[src/rtl/decode_packet_pkg.sv]
// Shared definitions for the Aurora packet link (encode and decode sides).
// Holds the flit geometry, header field offsets, the receiver state encoding
// and the packed flit header layout.
package decode_packet_pkg;

    localparam int unsigned DATA_WIDTH        = 1024;
    localparam int unsigned ADDR_WIDTH        = 10;
    localparam int unsigned DATA_DFX_WIDTH    = DATA_WIDTH + ADDR_WIDTH;
    localparam int unsigned NUMBER_PACKET     = 19;
    localparam int unsigned FLIT_PAYLOAD      = 55;
    localparam int unsigned AURORA_DATA_WIDTH = 64;

    localparam int unsigned SRC_LSB        = 0;
    localparam int unsigned NUM_LSB        = 2;
    localparam int unsigned TTL_LSB        = 7;
    localparam int unsigned PAYLOAD_LSB    = 9;
    localparam int unsigned LAST_FLIT_BITS = 44;

    localparam int unsigned SRC_W = 2;
    localparam int unsigned NUM_W = 5;
    localparam int unsigned TTL_W = 2;

    typedef enum logic [1:0] {
        IDLE    = 2'd0,
        COLLECT = 2'd1,
        OUTPUT  = 2'd2
    } state_e;

    // Header bits [8:0] of a flit, MSB first.
    typedef struct packed {
        logic [TTL_W-1:0] ttl;
        logic [NUM_W-1:0] num;
        logic [SRC_W-1:0] src;
    } flit_hdr_t;

endpackage

[src/rtl/decode_packet_flit_unpack.sv]
// flit_field_unpack: combinational split of one 64-bit Aurora flit.
// Ports:
//   flit_i     - raw flit
//   hdr_c      - src / packet number / TTL header fields
//   payload_c  - flit bits [63:9]
module flit_field_unpack
    import decode_packet_pkg::*;
(
    input  logic [AURORA_DATA_WIDTH-1:0] flit_i,
    output flit_hdr_t                    hdr_c,
    output logic [FLIT_PAYLOAD-1:0]      payload_c
);

    assign hdr_c.src = flit_i[SRC_LSB +: SRC_W];
    assign hdr_c.num = flit_i[NUM_LSB +: NUM_W];
    assign hdr_c.ttl = flit_i[TTL_LSB +: TTL_W];
    assign payload_c = flit_i[PAYLOAD_LSB +: FLIT_PAYLOAD];

endmodule

[src/rtl/decode_packet.sv]
// decode_packet: Aurora RX reassembly. Checks flit sequence numbers and source,
// rebuilds the 1034-bit DFX word from 19 flits and hands it to the router
// controller over valid/ready.
// Ports:
//   clk, rst                - clock, synchronous active-high reset
//   fifo_valid_i/ready_o    - flit handshake from the RX FIFO
//   data_recv               - 64-bit flit
//   decode_valid_o/ready_i  - packet handshake to the router controller
//   data_decode_o           - payload, dfx[1033:10]
//   router_dst_addr_recv    - destination address, dfx[9:0]
//   src_router_o, ttl_o     - source router and TTL of the packet
//   decode_err_o            - one-cycle pulse on sequence/source error
// Build option: DECODE_TTL_CHECK_EN drops packets whose flit 0 carries TTL 0
// and reports TTL-1 for accepted packets.
module decode_packet
    import decode_packet_pkg::*;
(
    input  logic                         clk,
    input  logic                         rst,
    input  logic                         fifo_valid_i,
    output logic                         fifo_ready_o,
    input  logic [AURORA_DATA_WIDTH-1:0] data_recv,
    output logic                         decode_valid_o,
    input  logic                         decode_ready_i,
    output logic [DATA_WIDTH-1:0]        data_decode_o,
    output logic [ADDR_WIDTH-1:0]        router_dst_addr_recv,
    output logic [SRC_W-1:0]             src_router_o,
    output logic [TTL_W-1:0]             ttl_o,
    output logic                         decode_err_o
);

    localparam logic [NUM_W-1:0] LAST_NUM = NUM_W'(NUMBER_PACKET - 1);

    state_e                    state_q, state_d;
    logic [NUM_W-1:0]          exp_q, exp_d;
    logic [SRC_W-1:0]          src_q, src_d;
    logic [TTL_W-1:0]          ttl_q, ttl_d;
    logic [DATA_DFX_WIDTH-1:0] dfx_q, dfx_d;
    logic                      fifo_ready_q, fifo_ready_d;
    logic                      decode_valid_q, decode_valid_d;
    logic                      decode_err_q, decode_err_d;
`ifdef DECODE_TTL_CHECK_EN
    logic                      drop_q, drop_d;
`endif

    flit_hdr_t                 hdr_c;
    logic [FLIT_PAYLOAD-1:0]   payload_c;
    logic                      accept_c;
    logic                      start_c;
    logic                      store_c;

    flit_field_unpack u_unpack (
        .flit_i    (data_recv),
        .hdr_c     (hdr_c),
        .payload_c (payload_c)
    );

    assign accept_c = fifo_valid_i & fifo_ready_q;

    // Next-state, assembly and registered-output logic.
    always_comb begin
        state_d      = state_q;
        exp_d        = exp_q;
        src_d        = src_q;
        ttl_d        = ttl_q;
        dfx_d        = dfx_q;
        decode_err_d = 1'b0;
        start_c      = 1'b0;
        store_c      = 1'b0;
`ifdef DECODE_TTL_CHECK_EN
        drop_d       = drop_q;
`endif

        unique case (state_q)
            IDLE: begin
                if (accept_c) begin
                    if (hdr_c.num == '0) begin
                        start_c = 1'b1;
                    end else begin
`ifdef DECODE_TTL_CHECK_EN
                        // Tail of a TTL-dropped packet is discarded silently.
                        decode_err_d = ~drop_q;
`else
                        decode_err_d = 1'b1;
`endif
                    end
                end
            end
            COLLECT: begin
                if (accept_c) begin
                    if (hdr_c.num == exp_q && hdr_c.src == src_q) begin
                        store_c = 1'b1;
                        exp_d   = NUM_W'(exp_q + NUM_W'(1));
                        if (hdr_c.num == LAST_NUM) begin
                            state_d = OUTPUT;
                        end
                    end else if (hdr_c.num == '0) begin
                        // A fresh flit 0 aborts the partial packet and restarts.
                        decode_err_d = 1'b1;
                        start_c      = 1'b1;
                    end else begin
                        decode_err_d = 1'b1;
                        dfx_d        = '0;
                        exp_d        = '0;
                        state_d      = IDLE;
                    end
                end
            end
            OUTPUT: begin
                if (decode_valid_q && decode_ready_i) begin
                    exp_d   = '0;
                    state_d = IDLE;
                end
            end
            default: begin
                exp_d   = '0;
                state_d = IDLE;
            end
        endcase

        if (start_c) begin
            dfx_d   = '0;
            src_d   = hdr_c.src;
            exp_d   = NUM_W'(1);
            store_c = 1'b1;
            state_d = COLLECT;
`ifdef DECODE_TTL_CHECK_EN
            ttl_d  = TTL_W'(hdr_c.ttl - TTL_W'(1));
            drop_d = 1'b0;
            if (hdr_c.ttl == '0) begin
                decode_err_d = 1'b1;
                drop_d       = 1'b1;
                store_c      = 1'b0;
                exp_d        = '0;
                state_d      = IDLE;
            end
`else
            ttl_d = hdr_c.ttl;
`endif
        end

        // Flits 0..17 carry 55 payload bits each; flit 18 carries the top 44.
        if (store_c) begin
            for (int unsigned k = 0; k < NUMBER_PACKET - 1; k++) begin
                if (hdr_c.num == NUM_W'(k)) begin
                    dfx_d[k*FLIT_PAYLOAD +: FLIT_PAYLOAD] = payload_c;
                end
            end
            if (hdr_c.num == LAST_NUM) begin
                dfx_d[DATA_DFX_WIDTH-1 -: LAST_FLIT_BITS] = payload_c[LAST_FLIT_BITS-1:0];
            end
        end

        fifo_ready_d   = (state_d != OUTPUT);
        decode_valid_d = (state_d == OUTPUT);
    end

    // State and output registers.
    always_ff @(posedge clk) begin
        if (rst) begin
            state_q        <= IDLE;
            exp_q          <= '0;
            src_q          <= '0;
            ttl_q          <= '0;
            dfx_q          <= '0;
            fifo_ready_q   <= 1'b0;
            decode_valid_q <= 1'b0;
            decode_err_q   <= 1'b0;
`ifdef DECODE_TTL_CHECK_EN
            drop_q         <= 1'b0;
`endif
        end else begin
            state_q        <= state_d;
            exp_q          <= exp_d;
            src_q          <= src_d;
            ttl_q          <= ttl_d;
            dfx_q          <= dfx_d;
            fifo_ready_q   <= fifo_ready_d;
            decode_valid_q <= decode_valid_d;
            decode_err_q   <= decode_err_d;
`ifdef DECODE_TTL_CHECK_EN
            drop_q         <= drop_d;
`endif
        end
    end

    assign fifo_ready_o         = fifo_ready_q;
    assign decode_valid_o       = decode_valid_q;
    assign decode_err_o         = decode_err_q;
    assign data_decode_o        = dfx_q[DATA_DFX_WIDTH-1:ADDR_WIDTH];
    assign router_dst_addr_recv = dfx_q[ADDR_WIDTH-1:0];
    assign src_router_o         = src_q;
    assign ttl_o                = ttl_q;

endmodule

[config.mk]
export PLATFORM = ihp-sg13g2
export DESIGN_NAME = decode_packet
export DESIGN_NICKNAME = d
export VERILOG_FILES = /design/src/rtl/decode_packet_pkg.sv /design/src/rtl/decode_packet_flit_unpack.sv /design/src/rtl/decode_packet.sv
export SDC_FILE = /design/constraint.sdc
export NUM_CORES = 2
export LEC_CHECK = 0
export BUFFER_PORTS_ARGS = -buffer_cell sg13g2_buf_4
export CORE_ASPECT_RATIO = 0.9
export CORE_MARGIN = 17
export CORE_UTILIZATION = 58
export DETAILED_ROUTE_END_ITERATION = 6
export PLACE_DENSITY = 0.88
export RECOVER_POWER = 50
export SLEW_MARGIN = 10
export SYNTH_ARGS = -nofsm -noshare
export SYNTH_HDL_FRONTEND = slang
export SYNTH_SLANG_ARGS = --single-unit
[constraint.sdc]
create_clock -name clk -period 5 [get_ports clk]
set_clock_uncertainty 0.1 [all_clocks]
set_input_delay 0 -clock clk [delete_from_list [all_inputs] [get_ports clk]]
set_output_delay 0 -clock clk [all_outputs]
set_load 0.005 [all_outputs]
**Yosys cells after proc, flatten, opt, wreduce, memory -nomap -nowiden**

Cells that the tools add are included.
Widths: inputs -> output; s select.

- Logic and storage cells: 102
- Register bits: 1,048
- Bits of input ports: 68
- Output and inout port bits: 1,041

- Reduce and logical (&&, ||, !) cells: 7
- $add $sub $neg: 1
- Bitwise gates (word level): 2
- Eq/ne operators: 31
- Multiplexer cells: 52

Operator list:

| cell | number |
|---|---|
| $mux 1034 | 6 |
| $mux 55 | 18 |
| $mux 44 | 1 |
| $eq 5x4->1 const B | 8 |
| $eq 5x3->1 const B | 4 |
| $mux 5 | 4 |
| $eq 5x5->1 const B | 3 |
| $pmux 5 s3 | 1 |
| $mux 1 | 13 |
| $mux 2 | 6 |
| $eq 5x2->1 const B | 2 |
| $ne 3x3->1 const B | 3 |
| $ne 2x2->1 const B | 4 |
| $reduce_and 4->1 | 2 |
| $pmux 2 s3 | 1 |
| $add 5x1->5 const B | 1 |
| $eq 5x1->1 const B | 1 |
| $eq 5x5->1 | 1 |
| $logic_not 5->1 | 1 |
| $eq 2x2->1 const B | 2 |
| $ne 4x4->1 const B | 1 |
| $pmux 1 s2 | 2 |
| $eq 2x1->1 const B | 1 |
| $eq 2x2->1 | 1 |
| other kinds (5) | 6 |

**Depth between registers and ports, before layout**

- Depth in word-level cells: 8
- Gate-level depth with buffers: 13
- Depth with buffers taken out: 6

**Cells and area by module**

A second synthesis with hierarchy kept.

- Cells, all modules: 3,923
- Area, all modules: 79,515.8 µm²

By module, submodules not included:

| module | area an instance (µm²) | times used | cells each | sequential area each (µm²) |
|---|---|---|---|---|
| decode_packet | 79,051.3 | 1 | 3,859 | 51,291.3 |
| flit_field_unpack | 464.5 | 1 | 64 | 0.0 |

**Worst setup path after synthesis**

OpenSTA, ideal clock, no wires.

- Path type: register to register
- Start: register exp_q[0]
- End: register dfx_q[280]
- Setup time: 0.117 ns
- Path slack: 3.317 ns
- Arrival: 1.466 ns
- Cell stages (with the launch flop): 13
- Required time: 4.783 ns
- Period minus slack after synthesis: 1.683 ns
- Buffers on the path: 6
- Cell sequence: dfrbpq_1 buf_8 xnor2_1 and4_1 buf_8 a221oi_1 buf_8 or3_1 buf_8 o21ai_1 buf_8 buf_8 a21o_1

- Longest elaborated chain between the ends: 8
- Elaborated cells on any way between the ends: 15
- Those cells by class: eq/ne: 1; mux: 13; reduce/logical: 1

RTL lines:

| what | RTL line | source |
|---|---|---|
| start: declaration | decode_packet.sv:35 | `logic [NUM_W-1:0] exp_q, exp_d;` |
| start signal: assignment | decode_packet.sv:174 | `exp_q <= exp_d;` |
| $eq 5x5->1 (*) | decode_packet.sv:91 | `if (hdr_c.num == exp_q && hdr_c.src == src_q) begin` |
| $logic_and 1x1->1 (*) | decode_packet.sv:91 |  |
| $mux 1 / $mux 1034 (equally long branches) | decode_packet.sv:91 |  |
| $mux 1 / $mux 1034 (equally long branches) | decode_packet.sv:90 | `if (accept_c) begin` |
| $pmux 1 s2 / $mux 1034 (equally long branches) | decode_packet.sv:74 | `unique case (state_q)` |
| $mux 1034 | decode_packet.sv:121 | `if (start_c) begin` |
| $mux 55 | decode_packet.sv:145 | `if (hdr_c.num == NUM_W'(k)) begin` |
| $mux 1034 (*) | decode_packet.sv:143 | `if (store_c) begin` |
| end signal: assignment | decode_packet.sv:165 | `dfx_q <= '0;` |
| end signal: assignment | decode_packet.sv:177 | `dfx_q <= dfx_d;` |
| end: declaration | decode_packet.sv:38 | `logic [DATA_DFX_WIDTH-1:0] dfx_q, dfx_d;` |

Mark *: on every way between the ends. The rest lies on a longest branch, timed or not.
A chain may end at the register's enable or synchronous reset.

**Worst setup path in the final report**

- Start: register state_q[0]
- End: register dfx_q[987]

- Longest elaborated chain between the ends: 5
- Elaborated cells on any way between the ends: 9
- Those cells by class: eq/ne: 1; mux: 7; reduce/logical: 1

RTL lines:

| what | RTL line | source |
|---|---|---|
| start: declaration | decode_packet.sv:34 | `state_e state_q, state_d;` |
| start signal: assignment | decode_packet.sv:173 | `state_q <= state_d;` |
| $eq 2x1->1 / $logic_not 2->1 (equally long branches) | decode_packet.sv:74 |  |
| $pmux 1 s2 / $mux 1034 (equally long branches) | decode_packet.sv:74 |  |
| $mux 1034 | decode_packet.sv:121 |  |
| $mux 55 | decode_packet.sv:145 |  |
| $mux 1034 (*) | decode_packet.sv:143 |  |

Marked as above.

==> qor.yml <==
r2r_start: "state_q[0]$_SDFF_PP0_"
start_kind: "flop"
critPathKind: "reg2reg"
final_cell_mix: "dfrbpq_1 (1047), tiehi (1047), buf_1 (914), nor2_1 (724), a21o_1 (661)"
syn_area_per_cell_um2: 20.49
synthToLayoutAreaGrowth_pct: 34.93
timing.fmax_mhz: 294.7
grt_usage_pct: 21.41
antenna_found_initial: 1
numCtsBuffers: 180
clkTransAtPathRegs_ns: 0.03
grt_pass1_vias: 39050
clock_sinks: 1047
yosys_register_bits: 1047
r2r_cells: 10
vias_per_cell: 6.649
reg2reg_to: "dfx_q[987]$_SDFF_PP0_"
syn_inst: 3859
die_h_um: 384.2
critPathMaxStageDelay_ns: 0.97
rsz0062_at_grt: "no"
setup_viol: 0
cts_tree: "built"
dp_cells: 6013
critPathMaxFanout: 8
status: "finished with violations"
drc_errors: 0
ant_nets: 0
cts_setup_buffers: 0
min_delay_path_depth: 4
clockRootBuffer: "buf_16"
finalCriticalPeriod_ns: 3.394
synth_ff_type: "dfrbpq_1"
worst_pin_slew_ns: 1.219
dpl_worst_slack_ns: 1.930
grt_pass1_wl_um: 384100
final.setup.tns_ns: 0
drv_slew: 0
holdPathEnd: "dfx_q[11]$_SDFF_PP0_"
grt_overflow: 0
p_leak_nw: 2665
endpoint_kind: "flop"
clk_latency_ns: 0.40
avgRoutedWirePerCell_um: 44.90
nets: 6343
dieArea_um2: 162600
violations: "fanout limit"
yosysWarnings: 1
gp_congestion: 0.6232
h-tree-depth: 5
fin_crit_sh_pct: 67.88
cap_violations: 0
synth_seq_area_share_pct: 64.88
crit_top_cell: "buf_1"
syn-cell-area_um2: 79050
hold_start: "data_recv[20]"
final_area_um2: 106700
num_rows: 92
diodes: 0
dp_hpwl_um: 196600
holdBufCountCts: 76
cts_resized: 0
setup_ws_ns: 1.606
hold_class: "in2reg"
grt_max_degree: 17
place_area_um2: 100400
netlist-cell-type-count: 33
route.metal4.wl_um: 34350
total_power_mw: 20.05
crit_chain: "nand2b_1 > nor4_2 > a21oi_1 > buf_1 > nor4_1 > buf_1 > buf_1 > buf_1 > nand2_1 > o21ai_1"
final_util_pct: 78.89
peakVddDrop_mv: 9.512
ctsLongestPathBuffers: 4
dr_wl_metal3_um: 115400
die_x_um: 423.2
wl_metal2_um: 130000
maxSlewHeadroom_pct: 51.39
nWellTaps: 0
drive_above_1_share_pct: 4.142
drv_fanout: 1
powerDensity_nw_per_um2: 188.0
dr.pass1.iters: 5
core_area_um2: 135200
vias: 41740
final_cells: 6277
portBuffers: 1108
start_util_pct: 58.47
cpMaxStageDelayCell: "nor4_1"
ios: 1109
drt-initial-drc-count: 4847
rrSetupSlack_ns: 1.61
finalHoldViolCount: 0
critical_path_required_ns: 5.16
worstPathArrival_ns: 3.56
wl_um: 281900
hold_ws_ns: 0.09076
synth_stat cells, types with 2 or more instances:
cell,n,area (µm²)
or2_1,59,535.2
nor4_2,4,87.09
nand3b_1,2,25.40
a221oi_1,2,29.03
nor2_2,2,21.77
buf_1,221,1604
inv_1,3,16.33
buf_4,88,1277
or3_1,2,25.40
nand2_1,338,2453
nor2_1,723,5247
nor4_1,16,174.2
nand2b_1,61,553.4
dfrbpq_1,1047,51290
buf_8,95,2241
a22oi_1,56,607.5
nand3_1,10,90.72
buf_2,50,453.6
and2_1,5,45.36
o21ai_1,353,3202
nor3_1,9,81.65
a21o_1,661,8395
nand4_1,15,163.3
and3_1,2,25.40
a21oi_1,16,145.2
nor2b_1,7,63.50
xor2_1,3,43.55
xnor2_1,4,58.06
worst max-delay path: cells and delay by family (launching register included):
kind | cells | cell delay, ns
AND/OR/NAND/NOR | 4 | 1.59
AO/OA/AOI/OAI | 2 | 0.31
flip-flops | 1 | 0.23
buffers and inverters | 4 | 1.02
flip-flops by register name, indices dropped and copies added (netlist names):
register / flops
state_q: 2
fifo_ready_o: 1
dfx_q: 1034
ttl_o: 2
src_router_o: 2
decode_err_o: 1
exp_q: 5
routing by layer:
| layer | vias to the layer above | part of all wire, % | GRT usage (%) |
|---|---|---|---|
| Metal1 | 17400 | - | - |
| Metal2 | 20760 | 46 | 51.67 |
| Metal3 | 3446 | 41 | 31.32 |
| Metal4 | 137 | 12 | 4.531 |
| Metal5 | - | 0.74 | 0.3591 |
worst max path at each step:
stage / startpoint / to / slack (ns) / cells past startpoint
final: state_q[0]$_SDFF_PP0_ / dfx_q[987]$_SDFF_PP0_ / 1.61 / 10
after global routing: state_q[0]$_SDFF_PP0_ / dfx_q[987]$_SDFF_PP0_ / 1.55 / 10
after CTS: state_q[1]$_SDFF_PP0_ / dfx_q[987]$_SDFF_PP0_ / 1.80 / 10
after detailed placement: state_q[1]$_SDFF_PP0_ / dfx_q[976]$_SDFF_PP0_ / 1.93 / 10
after global placement: state_q[1]$_SDFF_PP0_ / dfx_q[979]$_SDFF_PP0_ / 1.99 / 10
after floorplan: exp_q[0]$_SDFFE_PP0P_ / dfx_q[280]$_SDFF_PP0_ / 3.32 / 12
power by group:
| part | switching (mW) | internal, mW | total (mW) |
|---|---|---|---|
| Sequential | 0.00135 | 11.4 | 11.4 |
| Combinational | 0.431 | 0.112 | 0.544 |
| Clock | 2.82 | 5.33 | 8.15 |
| Total | 3.25 | 16.8 | 20.1 |
logic make-up (layout without fill, tap and decap cells):
group,Yosys count,count (layout),share of synthesized area (%)
AO/OA/AOI/OAI,1088,1088,15.66
XOR/XNOR,7,7,0.1285
flip-flops,1047,1047,64.88
AND/OR/NAND/NOR,1258,1258,12.19
buffers and inverters,458,1830,7.131
other,1,1047,0.009181
cell type report:
cell class / instances / area [µm²]
Sequential cell: 1047 / 51290
Clock inverter: 1 / 5.443
Inverter: 3 / 16.33
Fill cell: 4590 / 28540
Tie cell: 1047 / 7599
Clock buffer: 183 / 8301
Timing Repair Buffer: 1643 / 17340
Multi-Input combinational cell: 2353 / 22110
No activity file was read; power rests on OpenSTA's default activity.
